## config.mk

```make
export PLATFORM = ihp-sg13g2
export DESIGN_NAME = map_neighbor_scanner
export DESIGN_NICKNAME = d
export VERILOG_FILES = /design/src/rtl/game_map_pkg.sv /design/src/rtl/tile_neighbor_addr.sv /design/src/rtl/map_neighbor_scanner.sv
export SDC_FILE = /design/constraint.sdc
export NUM_CORES = 1
export LEC_CHECK = 0
export CORE_ASPECT_RATIO = 1.25
export CORE_MARGIN = 20
export CORE_UTILIZATION = 50
export CTS_BUF_LIST = sg13g2_buf_4 sg13g2_buf_8 sg13g2_buf_16
export DETAILED_ROUTE_END_ITERATION = 16
export DONT_BUFFER_PORTS = 1
export PLACE_DENSITY = 0.75
export SYNTH_ARGS = -nofsm -noshare
export SYNTH_HDL_FRONTEND = slang
export SYNTH_SLANG_ARGS = --single-unit
```

## constraint.sdc

```tcl
create_clock -name clk -period 2.61 [get_ports clk]
set_clock_uncertainty 0.05 [all_clocks]
set_input_delay 0.261 -clock clk [delete_from_list [all_inputs] [get_ports clk]]
set_output_delay 0.261 -clock clk [all_outputs]
set_load 0.1 [all_outputs]
```

## src/rtl/game_map_pkg.sv

```systemverilog
// game_map_pkg: shared map constants, tile codes, directions and scan state encoding.
package game_map_pkg;
  localparam int MAP_W_DEF = 40;
  localparam int MAP_H_DEF = 30;
  localparam int TILE_SHIFT_DEF = 4;
  localparam logic [3:0] DIR_RIGHT = 4'b0001;
  localparam logic [3:0] DIR_UP = 4'b0010;
  localparam logic [3:0] DIR_DOWN = 4'b0100;
  localparam logic [3:0] DIR_LEFT = 4'b1000;
  typedef enum logic [1:0] {TILE_EMPTY = 2'b00, TILE_WALL = 2'b01, TILE_DOT = 2'b10} tile_t;
  typedef enum logic [1:0] {S_IDLE, S_ISSUE, S_DRAIN, S_DONE} scan_state_t;
  // Fixed probe order: right, left, up, down.
  function automatic logic [3:0] probe_dir(input logic [1:0] k);
    return k == 2'd0 ? DIR_RIGHT : k == 2'd1 ? DIR_LEFT : k == 2'd2 ? DIR_UP : DIR_DOWN;
  endfunction
endpackage

```

## src/rtl/tile_neighbor_addr.sv

```systemverilog
// tile_neighbor_addr: neighbour tile address and bounds flag; MAP_WRAP_EN enables horizontal tunnel wrap.
module tile_neighbor_addr import game_map_pkg::*; #(
  parameter int MAP_W = MAP_W_DEF,
  parameter int MAP_H = MAP_H_DEF,
  parameter int TX_W = 7,
  parameter int TY_W = 6,
  parameter int ADDR_W = 11
) (
  input  logic [TX_W-1:0]   tx,
  input  logic [TY_W-1:0]   ty,
  input  logic [3:0]        dir,
  output logic [ADDR_W-1:0] addr,
  output logic              in_bounds
);
  localparam logic [TX_W:0] XW = (TX_W+1)'(MAP_W);
  localparam logic [TY_W:0] YH = (TY_W+1)'(MAP_H);
  localparam logic [TX_W:0] X1 = (TX_W+1)'(1);
  localparam logic [TY_W:0] Y1 = (TY_W+1)'(1);
  logic [TX_W:0] nx;
  logic [TY_W:0] ny;
  logic sprite_ok;
  always_comb begin
    sprite_ok = {1'b0, tx} < XW && {1'b0, ty} < YH;
    nx = dir == DIR_RIGHT ? {1'b0, tx} + X1 : dir == DIR_LEFT ? {1'b0, tx} - X1 : {1'b0, tx};
    ny = dir == DIR_DOWN ? {1'b0, ty} + Y1 : dir == DIR_UP ? {1'b0, ty} - Y1 : {1'b0, ty};
`ifdef MAP_WRAP_EN
    nx = sprite_ok && dir == DIR_RIGHT && {1'b0, tx} == XW - X1 ? '0 :
         sprite_ok && dir == DIR_LEFT && tx == '0 ? XW - X1 : nx;
`endif
    // Underflow wraps to all-ones, which the range check rejects.
    in_bounds = sprite_ok && nx < XW && ny < YH;
    addr = ADDR_W'(in_bounds ? ny : {1'b0, ty}) * ADDR_W'(MAP_W) + ADDR_W'(in_bounds ? nx : {1'b0, tx});
  end
endmodule

```

## src/rtl/map_neighbor_scanner.sv

```systemverilog
// map_neighbor_scanner: reads the four neighbour tiles of a sprite over a 1-cycle BRAM and builds the valid-move mask.
// Optional horizontal tunnel wrap via MAP_WRAP_EN (see tile_neighbor_addr).
module map_neighbor_scanner import game_map_pkg::*; #(
  parameter int TILE_SHIFT = TILE_SHIFT_DEF,
  parameter int MAP_W = MAP_W_DEF,
  parameter int MAP_H = MAP_H_DEF,
  parameter int ADDR_W = 11,
  parameter int TILE_W = 2,
  parameter logic [TILE_W-1:0] WALL_CODE = TILE_WALL
) (
  input  logic              clk,
  input  logic              rst,
  input  logic              start,
  input  logic [10:0]       curr_pos_x,
  input  logic [9:0]        curr_pos_y,
  output logic [ADDR_W-1:0] mem_addr,
  output logic              mem_rd_en,
  input  logic [TILE_W-1:0] mem_rd_data,
  output logic              busy,
  output logic              done,
  output logic [3:0]        valid_moves
);
  localparam int TX_W = 11 - TILE_SHIFT;
  localparam int TY_W = 10 - TILE_SHIFT;
  scan_state_t state;
  logic [2:0] idx;
  logic [TX_W-1:0] tx_q, tx_c;
  logic [TY_W-1:0] ty_q, ty_c;
  logic [3:0] ok, acc, cap_bit, dir;
  logic [1:0] cap;
  logic [ADDR_W-1:0] nb_addr;
  logic nb_in, idle;
  assign idle = state == S_IDLE;
  assign tx_c = idle ? TX_W'(curr_pos_x >> TILE_SHIFT) : tx_q;
  assign ty_c = idle ? TY_W'(curr_pos_y >> TILE_SHIFT) : ty_q;
  assign dir = probe_dir(idle ? 2'd0 : idx[1:0]);
  // idx counts edges since accept; data for probe k lands at edge k+2.
  assign cap = 2'(idx - 3'd2);
  assign cap_bit = ok[cap] && mem_rd_data != WALL_CODE ? probe_dir(cap) : 4'b0000;
  tile_neighbor_addr #(.MAP_W(MAP_W), .MAP_H(MAP_H), .TX_W(TX_W), .TY_W(TY_W), .ADDR_W(ADDR_W)) u_addr (
    .tx(tx_c), .ty(ty_c), .dir(dir), .addr(nb_addr), .in_bounds(nb_in)
  );
  always_ff @(posedge clk) begin
    if (rst) begin
      state <= S_IDLE;
      idx <= '0;
      tx_q <= '0;
      ty_q <= '0;
      ok <= '0;
      acc <= '0;
      mem_addr <= '0;
      mem_rd_en <= 1'b0;
      busy <= 1'b0;
      done <= 1'b0;
      valid_moves <= '0;
    end else begin
      case (state)
        S_IDLE: if (start) begin
          tx_q <= tx_c;
          ty_q <= ty_c;
          mem_addr <= nb_addr;
          mem_rd_en <= 1'b1;
          busy <= 1'b1;
          ok <= {3'b000, nb_in};
          acc <= '0;
          idx <= 3'd1;
          state <= S_ISSUE;
        end
        S_ISSUE: begin
          mem_addr <= nb_addr;
          ok[idx[1:0]] <= nb_in;
          acc <= idx >= 3'd2 ? acc | cap_bit : acc;
          idx <= idx + 3'd1;
          state <= idx == 3'd3 ? S_DRAIN : S_ISSUE;
        end
        S_DRAIN: begin
          mem_rd_en <= 1'b0;
          acc <= acc | cap_bit;
          idx <= idx + 3'd1;
          if (idx == 3'd5) begin
            valid_moves <= acc | cap_bit;
            done <= 1'b1;
            busy <= 1'b0;
            state <= S_DONE;
          end
        end
        default: begin
          done <= 1'b0;
          state <= S_IDLE;
        end
      endcase
    end
  end
endmodule
```

# Yosys cells after proc, flatten, opt, wreduce, memory -nomap -nowiden
# Index checks and enable logic that the tools add are counted.
# W data, S select, Z words.
dict set report op_classes {
  eq_ne 16
  bitwise_logic 2
  magnitude_cmp 8
  reduce_logical 23
  n_shift 0
  n_div 0
  muxes 40
  add_sub_neg 7
  multipliers 1
}
# cell n
set op_table {}
lappend op_table {{$mux W4} 8}
lappend op_table {{$mux W7} 4}
lappend op_table {{$mux W8} 3}
lappend op_table {{$pmux W11 S2} 1}
lappend op_table {{$reduce_and A2 Y1} 7}
lappend op_table {{$pmux W4 S3} 1}
lappend op_table {{$add A11 B11 Y11} 1}
lappend op_table {{$mul A11 B3 Y8 const B} 1}
lappend op_table {{$mux W11} 1}
lappend op_table {{$mux W3} 3}
lappend op_table {{$add A7 B1 Y8 const B} 1}
lappend op_table {{$lt A8 B6 Y1 const B} 1}
lappend op_table {{$mux W2} 4}
lappend op_table {{$pmux W4 S2} 1}
lappend op_table {{$sub A7 B1 Y8 const B} 1}
lappend op_table {{$add A6 B1 Y7 const B} 1}
lappend op_table {{$lt A7 B5 Y1 const B} 1}
lappend op_table {{$lt A7 B6 Y1 const B} 1}
lappend op_table {{$sub A6 B1 Y7 const B} 1}
lappend op_table {{$eq A2 B1 Y1 const B} 3}
lappend op_table {{$eq A2 B2 Y1 const B} 3}
lappend op_table {{$logic_not A2 Y1} 3}
lappend op_table {{$lt A2 B3 Y1 const B} 2}
lappend op_table {{$lt A6 B5 Y1 const B} 1}
lappend op_table {{other kinds (27)} 43}
dict set report word_totals {
  regBits 44
  output_inout_bits 18
  in_bits 26
  mem_count 0
  mem_bits_rw 0
  rom_bits 0
  latch_bits 0
}

# Longest topological paths before layout
# Gate-level depths: netlist (run 1).
dict set report logic_depth {
  depth_word 17
  mapped_depth 17
  mapped_depth_nobuf 12
}

# Cells and area by module
# A second synthesis (run 1) with hierarchy kept.
dict set report hier_totals {
  hier_cells 469
  hier_area_um2 6598.7
}
# mod area_each_um2 instances seq_area_each_um2 cells_each
set by_module_without_submodules {}
lappend by_module_without_submodules {map_neighbor_scanner 4105.9 1 2155.5 243}
lappend by_module_without_submodules {tile_neighbor_addr 2492.8 1 0.0 226}

# Worst setup path after synthesis (run 1)
# Ideal clock, no wire load.
dict set report synth_path {
  path_kind {flip-flop to flip-flop}
  from {register state[0]}
  to {register mem_addr[9]}
  path_slack_ns 0.269
  arrival_ns 2.162
  stages_incl_launch_ff 17
  path_buffers 4
  setup_time_ns 0.128
  cell_sequence {dfrbpq_1 -> buf_8 -> nor2_2 -> buf_8 -> mux2_1 -> a22oi_1 -> nand3_1 -> buf_4 -> or3_1 -> buf_4 -> nor3_1 -> nor3_2 -> a221oi_1 -> o21ai_1 -> a221oi_1 -> xnor2_1 -> a21oi_1}
}
dict set report synth_via {
  elab_chain_cells 17
  elab_cells_between_ends 39
  classes_between {add/sub: 5; mul: 1; order compare: 4; eq/ne: 8; mux: 14; reduce/logical: 7}
}
# element line
set synth_rtl {}
lappend synth_rtl {{from (decl)} map_neighbor_scanner.sv:25} ;# scan_state_t state;
lappend synth_rtl {{from (signal assigned)} map_neighbor_scanner.sv:74} ;# state <= idx == 3'd3 ? S_DRAIN : S_ISSUE;
lappend synth_rtl {{$logic_not A2 Y1} {map_neighbor_scanner.sv:33, map_neighbor_scanner.sv:57}}
lappend synth_rtl {{$mux W2} map_neighbor_scanner.sv:36} ;# assign dir = probe_dir(idle ? 2'd0 : idx[1:0]);
lappend synth_rtl {{$eq A2 B2 Y1} game_map_pkg.sv:14} ;# return k == 2'd0 ? DIR_RIGHT : k == 2'd1 ? DIR_LEFT : k == 2'd2 ? DIR_UP : DIR_DOWN;
lappend synth_rtl {{$mux W3} game_map_pkg.sv:14}
lappend synth_rtl {{$mux W4 (2 in series)} game_map_pkg.sv:14}
lappend synth_rtl {{$eq A4 B4 Y1} tile_neighbor_addr.sv:24} ;# nx = dir == DIR_RIGHT ? {1'b0, tx} + X1 : dir == DIR_LEFT ? {1'b0, tx} - X1 : {1'b0, tx};
lappend synth_rtl {{$mux W8 (2 in series)} tile_neighbor_addr.sv:24}
lappend synth_rtl {{$lt A8 B6 Y1} tile_neighbor_addr.sv:31} ;# in_bounds = sprite_ok && nx < XW && ny < YH;
lappend synth_rtl {{$logic_and A1 B1 Y1 (2 in series)} tile_neighbor_addr.sv:31}
lappend synth_rtl {{$mux W7} tile_neighbor_addr.sv:32} ;# addr = ADDR_W'(in_bounds ? ny : {1'b0, ty}) * ADDR_W'(MAP_W) + ADDR_W'(in_bounds ? nx : {1'b0, tx});
lappend synth_rtl {{$mul A11 B3 Y8} tile_neighbor_addr.sv:32}
lappend synth_rtl {{$add A11 B11 Y11} tile_neighbor_addr.sv:32}
lappend synth_rtl {{$mux W11} map_neighbor_scanner.sv:58} ;# S_IDLE: if (start) begin
lappend synth_rtl {{$pmux W11 S2} map_neighbor_scanner.sv:57} ;# case (state)
lappend synth_rtl {{to (signal assigned)} map_neighbor_scanner.sv:61} ;# mem_addr <= nb_addr;
lappend synth_rtl {{to (signal assigned)} map_neighbor_scanner.sv:70} ;# mem_addr <= nb_addr;
lappend synth_rtl {{to (decl)} map_neighbor_scanner.sv:16} ;# output logic [ADDR_W-1:0] mem_addr,
# Several ways; a longest one is shown, not always the timed one. The select of a mux whose other input is x is not followed.
# A chain may end at the register's enable or synchronous reset.

# Final worst setup path (run 1)
dict set report layout_path {
  from {register state[1]}
  to {register mem_addr[9]}
}
# Same word-level chain as after synthesis.

==> results by group, run 1 <==
Synth
  • Most common cell in the netlist: nand2_1
  • Synth Area per Inst: 13.53 um2
  • Netlist Area Pre-Place: 6695 um2
  • Top cells by count, synth: nand2_1 (71), a21oi_1 (47), dfrbpq_1 (44)
  • Largest cells by area after synthesis: dfrbpq_1 (32%), nand2_1 (7.7%), a21oi_1 (6.4%)
  • Unique masters post-synth: 37
  • Cell taking the most area after synthesis: dfrbpq_1
  • Mapped Cells: 495
  • Post-synth top area share: 0.3220
  • Synth warnings: 1
  • Seq cells post-synth: 44
  • Sequential area share after synthesis: 0.3220
  • Most used DFF post-synth: dfrbpq_1

Worst setup path
  • RR Startpoint: state[1]
  • Worst Path Arrival: 2.59 ns
  • Cell Chain, Critical Path: nor2_2 -> mux2_2 -> a221oi_1 -> a221oi_1 -> buf_1 -> nor4_2 -> xnor2_1 -> buf_1 -> a21o_1 -> a221oi_1 -> xnor2_1 -> a221oi_1 -> xnor2_1 -> a21oi_1
  • Crit path max fanout: 8
  • Number of stages on the worst setup path: 14
  • WP data required: 2.66 ns
  • Setup crit start: state[1]
  • R2R depth: 14
  • Most used cell along the critical path: a221oi_1
  • Worst setup path class: register to register
  • Max incr delay on CP: 0.24 ns
  • Top delay family on crit path: compound AO/OA/AOI/OAI gates
  • Worst setup SP type: register
  • CP endpoint kind: register
  • Buf+Inv Stages, Crit Path: 2
  • CP max stage cell: mux2_2

Drt
  • Routed wire per std cell: 23.92 um
  • ANT nets after route: 0
  • # DRC: 0
  • Pre-antenna DRT Iters: 4
  • Metal2 WL: 7945 um
  • Routed wire length: 14040 um
  • Via count: 3824
  • Wire length on Metal3: 4825 um
  • DR WL Metal4: 1235 um
  • DR iter-0 viols: 277
  • Routed vias/inst: 6.514

Pwr
  • VDD IR max: 1.886 mV
  • Sw Pwr: 0.5334 mW
  • Reg power frac: 0.610
  • Leakage: 365.0 nW
  • Total power: 1.805 mW
  • PwrDens: 244.3 nW/um2
  • Clock Power Share: 0.165
  • Sw frac: 0.2955
  • Combinational share of power: 0.225
  • Int Power: 1.271 mW

Global routing
  • Pin count of the biggest net entering global routing: 41
  • GRT Total Usage: 0.07905
  • Total gr overflow: 0
  • Vias in the first global route: 3448
  • Antenna violations before repair: 0
  • Global-route wire length before repair: 21640 um

Clock tree
  • CTS tree: done
  • CTS H-tree lvls: 3
  • Clock root cell: buf_4
  • Clock Latency Late Sink: 0.24 ns
  • TritonCTS buffer count: 9
  • Max clock buf depth: 2
  • Worst-path clk slew: 0.05 ns
  • Sink Count: 44

Placement
  • Gpl congestion: 0.4826
  • I/O Buffers: 0
  • Cells after DPL: 552
  • Placed inst area: 6982 um2
  • Dpl hpwl: 10960 um

Outcome
  • Status: finished, final reports clean

Floorplan
  • # Taps: 0
  • Initial core utilization: 0.5201
  • Core ar.: 12870 um2
  • Die height: 169.4 um
  • Die area: 24310 um2
  • Die W: 143.5 um
  • Number of placed I/O pins: 44
  • Cell Rows: 33

Worst hold path
  • Hold path startpoint: rst
  • Min-Delay Path Class: primary input to register
  • Hold path cells: 1

STA
  • Worst-Margin Slew: 0.4556 ns
  • Slew headroom: 0.8183
  • Min Tclk post-route: 2.543 ns
  • Tcrit/Tclk final: 0.9742
  • F_max: 0.3933 GHz
  • Endpoints failing hold: 0
  • RSZ-0062 raised after global routing: true
  • Setup violators final: 0
  • Max Slew Vio Count: 0
  • Max-fanout violation count: 0

Layout
  • Final Net Count: 611
  • Fill cell count: 754
  • Final instance area: 7390 um2
  • Ratio of cells with drive above 1 in the final layout: 0.07666
  • Diode count: 0
  • Layout area overhead: 10.38%
  • Final Non-Filler Cells: 587

Flow run
  • Max_cap viols: 0
## final cells by class
class	count	area, um2	share of cell area
Clock buffer	9	130.6	0.01768
Tie cell	44	319.3	0.04321
Timing Repair Buffer	83	647.7	0.08765
Multi-Input combinational cell	394	4057	0.5490
Clock inverter	4	21.77	0.002946
Inverter	9	50.80	0.006875
Sequential cell	44	2163	0.2927
## cells by family after synthesis
kind of cell,after synthesis,synth area share
AOI/OAI and AO/OA,114,0.1728
DFF,44,0.3220
muxes,17,0.04906
and+or+nand+nor,236,0.3157
other,1,0.001084
xor gates and xnor gates,27,0.05854
buffers and inverters,56,0.08077
## worst paths after layout
kind / end / slack (ns)
max: mem_addr[9] / 0.07
min: mem_addr[5] / 0.03
max reg2reg: mem_addr[9] / 0.07
min reg2reg: ok[1] / 0.26
## state kept, by name, indices dropped and copies added (netlist names)
register     count
mem_rd_en        1
ty_q             6
busy             1
mem_addr        11
idx              3
ok               4
state            2
acc              4
valid_moves      4
tx_q             7
done             1
## placed cells by master, fill, tap and decap left out, types with 11 or more instances in the layout
cell	netlist	layout
a21oi_1	47	46
a221oi_1	14	14
a22oi_1	16	16
and2_1	23	23
buf_1	29	72
buf_4	8	11
dfrbpq_1	44	40
inv_1	8	12
mux2_1	16	14
nand2_1	71	70
nand3_1	20	20
nor2_1	36	35
nor2b_1	13	12
nor3_1	12	12
o21ai_1	32	32
tiehi	1	44
xnor2_1	18	18
## metal layers
layer,GRT usage,up-vias,share of wire
Metal1,-,1909,-
Metal2,0.2261,1720,0.57
Metal3,0.09673,189,0.34
Metal4,0.008303,6,0.088
Metal5,0,-,0.0024
## per-stage QoR
step | setup TNS, ns | hold WS, ns | utilization | setup slack, ns
finish | 0 | 0.03248 | 0.5741 | 0.06727
global placement | 0 | 0.2459 | 0.5424 | 0.06061
floorplan | 0 | 0.2321 | - | 0.2693
CTS | 0 | 0.04375 | 0.5574 | 0.003326
detailed placement | -0.003565 | 0.2506 | 0.5424 | -0.003565
global route | -0.2961 | 0.02570 | 0.5741 | -0.1293
## power groups by stage
| stage | clock, mW | sequential, mW | combinational (mW) |
|---|---|---|---|
| after floorplan | 0 | 1.10 | 0.309 |
| after global placement | 0 | 1.11 | 0.365 |
| after detailed placement | 0 | 1.11 | 0.375 |
| after CTS | 0.301 | 1.10 | 0.382 |
| after global routing | 0.328 | 1.11 | 0.447 |
| final | 0.297 | 1.10 | 0.406 |
## timing repair
item / CTS / global route
hold buffers: 0 / 0
endpoints found under the setup margin: 2 / 5
gates resized for setup: 1 / 20
setup buffers: 4 / 18
hold endpoints to repair: 0 / 0
pin swaps: 3 / 20
Power figures use the tool's default switching activity.
==> inputs of run 2 (changes only) <==
Settings changed: PLACE_DENSITY 0.75 to 0.78.
Clock period 2.61 ns to 2.2 ns, I/O delays scaled along.
==> run 2 against run 1 <==
Effect of this change:
- the run now ends with setup timing unresolved
- first-iteration DRC count increased by 32%
- global-route usage increased by 0.79 points
- combinational power is 46% higher
- worst hold slack got worse by 0.032 ns
- critical path depth up 5
- utilization up 6.5 points
- fmax rose by 2.9%
- sequential share of layout area down 3.0 points
- largest power group unchanged
- highest routed layer unchanged
==> results by group, run 2 (same netlist as run 1, synthesis figures left out) <==
Clock tree
  • CTS H-tree lvls: 3
  • Worst-path clk slew: 0.05 ns
  • Clock Latency Late Sink: 0.23 ns
  • CTS tree: done
  • Max clock buf depth: 2
  • TritonCTS buffer count: 9
  • Clock root cell: buf_4
  • Sink Count: 44

Flow run
  • Max_cap viols: 0

STA
  • Slew headroom: 0.8192
  • Endpoints failing hold: 0
  • Min Tclk post-route: 2.472 ns
  • Tcrit/Tclk final: 1.123
  • Setup violators final: 8
  • Max Slew Vio Count: 0
  • Setup TNS: -1.356 ns
  • RSZ-0062 raised after global routing: true
  • Worst-Margin Slew: 0.4533 ns
  • Worst setup margin: -0.2716 ns
  • F_max: 0.4046 GHz
  • Max-fanout violation count: 0

Layout
  • Final Net Count: 690
  • Max FFs per register: 11
  • Leading cell types in the layout, fill and taps excluded: buf_1 (125), nand2_1 (67), tiehi (44)
  • Final instance area: 8228 um2
  • Top flop regs: mem_addr: 11 flops, tx_q: 7 flops, ty_q: 6 flops
  • Top reg by flops: mem_addr
  • Diode count: 0
  • Ratio of cells with drive above 1 in the final layout: 0.1111
  • Fill cell count: 681
  • Commonest non-fill, non-tap cell in the layout: buf_1
  • Layout area overhead: 22.90%
  • Fin util: 0.6392

Worst setup path
  • CP endpoint kind: register
  • Worst Path Arrival: 2.54 ns
  • Worst setup SP type: register
  • WP data required: 2.26 ns
  • Crit path max fanout: 6
  • Worst setup path class: register to register

Drt
  • Routed vias/inst: 6.393
  • Pre-antenna DRT Iters: 5
  • # DRC: 0
  • ANT nets after route: 0
  • DR iter-0 viols: 367
  • Via count: 4258
  • Routed wire per std cell: 23.61 um
  • Routed wire length: 15720 um

Global routing
  • Antenna violations before repair: 0
  • GRT Total Usage: 0.08695
  • Vias in the first global route: 3828
  • Total gr overflow: 0
  • Global-route wire length before repair: 24040 um
  • Pin count of the biggest net entering global routing: 41

Worst hold path
  • Min-Delay Path Class: primary input to register

Pwr
  • Leakage: 330.1 nW
  • PwrDens: 271.9 nW/um2
  • Total power: 2.237 mW
  • VDD IR max: 2.787 mV

Floorplan
  • Number of placed I/O pins: 44
  • Cell Rows: 33
  • # Taps: 0
  • Core ar.: 12870 um2
  • Initial core utilization: 0.5201
  • Die W: 143.5 um
  • Die area: 24310 um2
  • Die height: 169.4 um

Placement
  • Dpl hpwl: 11890 um
  • Placed inst area: 7548 um2
  • I/O Buffers: 0
  • Gpl congestion: 0.4861

Outcome
  • Status: complete, but fails checks
  • Failing checks: setup timing
[run 2: cell types whose count changed in the layout (fill, tap and decap cells not counted), sizes merged]
cell         previous run  this run
dlygate4sd3             0         4
buf                    92       167
[run 2: layout make-up]
type                    count  area, um2  area share
flip-flops and latches     44       2165      0.2631
inverters                   9      50.80    0.006174
tie cells                  44      319.3     0.03881
repair buffers            162       1433      0.1742
multi-input cells         394       4108      0.4992
clock buffers               9      130.6     0.01588
clock inverters             4      21.77    0.002646
[run 2: layer usage]
layer   routed length [um]  track usage  share of wire  up-vias
Metal5                  31            0         0.0020        -
Metal4                1638      0.01283           0.10        6
Metal3                5297       0.1009           0.34      265
Metal2                8754       0.2519           0.56     1923
Metal1                   -            -              -     2064
[run 2: through the flow]
| stage | cells | hold slack (ns) | setup slack [ns] |
|---|---|---|---|
| 6_report | 666 | 0.0003360 | -0.2716 |
| 5_1_grt | 666 | 0.009711 | -0.4684 |
| 4_1_cts | 653 | 0.004476 | -0.2017 |
| 3_5_place_dp | 623 | 0.2575 | -0.2702 |
| 3_3_place_gp | 623 | 0.2460 | -0.1921 |
| 2_1_floorplan | 538 | 0.2321 | -0.09377 |
[run 2: worst max-delay path, cell delays in order, from the launching register on]
cell and delay, ns:
dfrbpq_2 0.20, buf_8 0.08, or2_1 0.16, buf_8 0.10, o21ai_1 0.04, and3_1 0.15
nand3_1 0.09, buf_4 0.11, buf_2 0.10, nor4_2 0.16, o21ai_1 0.12, buf_1 0.10
nor3_2 0.10, buf_2 0.12, o21ai_1 0.06, a22oi_1 0.12, a221oi_1 0.12, buf_2 0.12
or4_1 0.20, nand3_1 0.04
[run 2: worst paths after layout]
kind                 start           end  slack, ns  depth (start not counted)
setup / recovery  state[0]  mem_addr[10]      -0.27                         19
hold / removal         rst      state[0]     0.0003                          1
setup reg to reg  state[0]  mem_addr[10]      -0.27                         19
hold reg to reg      ok[1]         ok[1]       0.27                          2
[run 2: timing repair]
action / 4_1_cts / 5_1_grt
endpoints found under the hold margin: 0 / 5
endpoints found under the setup margin: 9 / 11
hold buffers: 0 / 4
setup buffers: 20 / 10
pin swaps: 38 / 19
resized for setup: 23 / 22
[run 2: report_power, final]
group / internal, mW / switching [mW]
sequential: 1.15 / 0.154
combinational: 0.269 / 0.323
clock: 0.156 / 0.185
total: 1.57 / 0.662
==> inputs of run 3 (changes only) <==
Settings changed: CTS_BUF_LIST sg13g2_buf_4 sg13g2_buf_8 sg13g2_buf_16 to sg13g2_buf_2, CTS_CLUSTER_SIZE set to 5, TNS_END_PERCENT set to 5.
==> run 3 against run 2 <==
Effect of this change:
- the run still ends with setup timing unresolved
- fmax down 2.2%
- setup slack worse by 0.056 ns
- via count up 2.1%
- sequential share of layout area about the same
- final area down 0.35%
- cell count up 2.3%
- wire length up 1.4%
- largest cell class unchanged
==> results by group, run 3 (same netlist as run 1, synthesis figures left out) <==
Layout
  • Final Non-Filler Cells: 681
  • Fill cell count: 680
  • Top flop regs: mem_addr: 11 flops, tx_q: 7 flops, ty_q: 6 flops
  • Max FFs per register: 11
  • Layout area overhead: 22.47%
  • Ratio of cells with drive above 1 in the final layout: 0.08517
  • Top reg by flops: mem_addr
  • Diode count: 0
  • Final instance area: 8199 um2
  • Fin util: 0.6369
  • Final Net Count: 705
  • Leading cell types in the layout, fill and taps excluded: buf_1 (140), nand2_1 (70), a21oi_1 (44), tiehi (44), dfrbpq_1 (42)
  • Commonest non-fill, non-tap cell in the layout: buf_1

STA
  • Setup TNS: -1.261 ns
  • Max Slew Vio Count: 0
  • F_max: 0.3956 GHz
  • RSZ-0062 raised after global routing: true
  • Endpoints failing hold: 0
  • Max-fanout violation count: 0
  • Min Tclk post-route: 2.528 ns
  • Setup violators final: 6
  • Hold_ws: 0.01937 ns
  • Worst-Margin Slew: 0.4629 ns
  • Tcrit/Tclk final: 1.149
  • Slew headroom: 0.8154
  • Worst setup margin: -0.3278 ns

Drt
  • ANT nets after route: 0
  • Routed vias/inst: 6.382
  • Via count: 4346
  • # DRC: 0
  • Pre-antenna DRT Iters: 5
  • DR iter-0 viols: 329
  • Metal2 WL: 8696 um
  • DR WL Metal4: 1768 um
  • Routed wire per std cell: 23.41 um
  • Wire length on Metal3: 5473 um
  • Routed wire length: 15940 um

Global routing
  • GRT Total Usage: 0.08870
  • Total gr overflow: 0
  • Pin count of the biggest net entering global routing: 19
  • Vias in the first global route: 3832
  • Global-route wire length before repair: 24620 um
  • Antenna violations before repair: 0

Flow run
  • Max_cap viols: 0

Floorplan
  • Initial core utilization: 0.5201
  • Number of placed I/O pins: 44
  • Die height: 169.4 um
  • Die area: 24310 um2
  • Cell Rows: 33
  • Core ar.: 12870 um2
  • # Taps: 0
  • Die W: 143.5 um

Worst setup path
  • Worst setup path class: register to register
  • Reg-to-Reg End: mem_addr[10]
  • WP data required: 2.29 ns
  • R2R depth: 18
  • Setup slack, reg-to-reg: -0.33 ns
  • CP endpoint kind: register
  • RR Startpoint: state[1]
  • Worst setup SP type: register
  • Crit path max fanout: 7
  • Worst Path Arrival: 2.62 ns

Worst hold path
  • Min-Delay Path Class: primary input to register
  • Hold path startpoint: curr_pos_y[6]
  • Hold EP: ty_q[2]
  • Hold path cells: 2

Placement
  • Cells after DPL: 630
  • Placed inst area: 7606 um2
  • I/O Buffers: 0
  • Dpl hpwl: 12270 um
  • Gpl congestion: 0.4867
  • Worst slack, placed: -0.2874 ns

Clock tree
  • TritonCTS buffer count: 9
  • Worst-path clk slew: 0.07 ns
  • Clock root cell: buf_2
  • Sink Count: 44
  • Max clock buf depth: 2
  • Clock Latency Late Sink: 0.26 ns
  • CTS H-tree lvls: 3
  • CTS tree: done

Outcome
  • Failing checks: setup timing
  • Status: complete, but fails checks

Pwr
  • VDD IR max: 3.208 mV
  • Total power: 2.155 mW
  • PwrDens: 262.8 nW/um2
  • Leakage: 331.6 nW
-- run 3: changes by cell type in the layout (fill, tap and decap cells not counted), sizes merged --
| cell | before | now |
|---|---|---|
| buf | 167 | 177 |
| dlygate4sd3 | 4 | 9 |
-- run 3: power by group --
part / internal [mW] / switching (mW)
registers: 1.14 / 0.154
logic: 0.268 / 0.321
clock network: 0.0867 / 0.183
-- run 3: cell type report --
type / count / area, um2 / share of cell area
Multi-Input combinational cell: 394 / 4046 / 0.4935
Sequential cell: 44 / 2159 / 0.2633
Timing Repair Buffer: 177 / 1520 / 0.1854
Tie cell: 44 / 319.3 / 0.03895
Clock buffer: 9 / 81.65 / 0.009958
Inverter: 9 / 50.80 / 0.006196
Clock inverter: 4 / 21.77 / 0.002655
-- run 3: worst max-delay path by stage --
stage	from	endpoint	slack, ns
2_1_floorplan	state[0]	mem_addr[9]	-0.09
3_3_place_gp	state[1]	mem_addr[10]	-0.20
3_5_place_dp	state[1]	mem_addr[10]	-0.29
4_1_cts	state[1]	mem_addr[8]	-0.22
5_1_grt	state[1]	mem_addr[10]	-0.47
6_report	state[1]	mem_addr[10]	-0.33
-- run 3: what timing repair did --
action,CTS,global route
endpoints found under the setup margin,8,11
hold buffers,6,3
gates resized for setup,5,15
pin swaps,11,15
setup buffers,7,17
endpoints found under the hold margin,21,3
-- run 3: worst max-delay path, cell delays in order (launching register included) --
cell	delay, ns
dfrbpq_2	0.22
nor2_2	0.07
buf_8	0.09
mux2_1	0.17
buf_2	0.09
a22oi_1	0.13
nand3_1	0.13
buf_4	0.12
buf_1	0.07
or3_1	0.21
a22oi_1	0.17
buf_2	0.13
nand2_1	0.05
a221oi_1	0.15
xnor2_1	0.13
a221oi_1	0.06
buf_2	0.11
or4_1	0.21
nand3_1	0.04
-- run 3: routing by layer --
layer,up-vias,part of all wire,track usage
Metal2,1956,0.55,0.2568
Metal4,3,0.11,0.008681
Metal1,2089,-,-
Metal5,-,0.00025,0
Metal3,298,0.34,0.1065
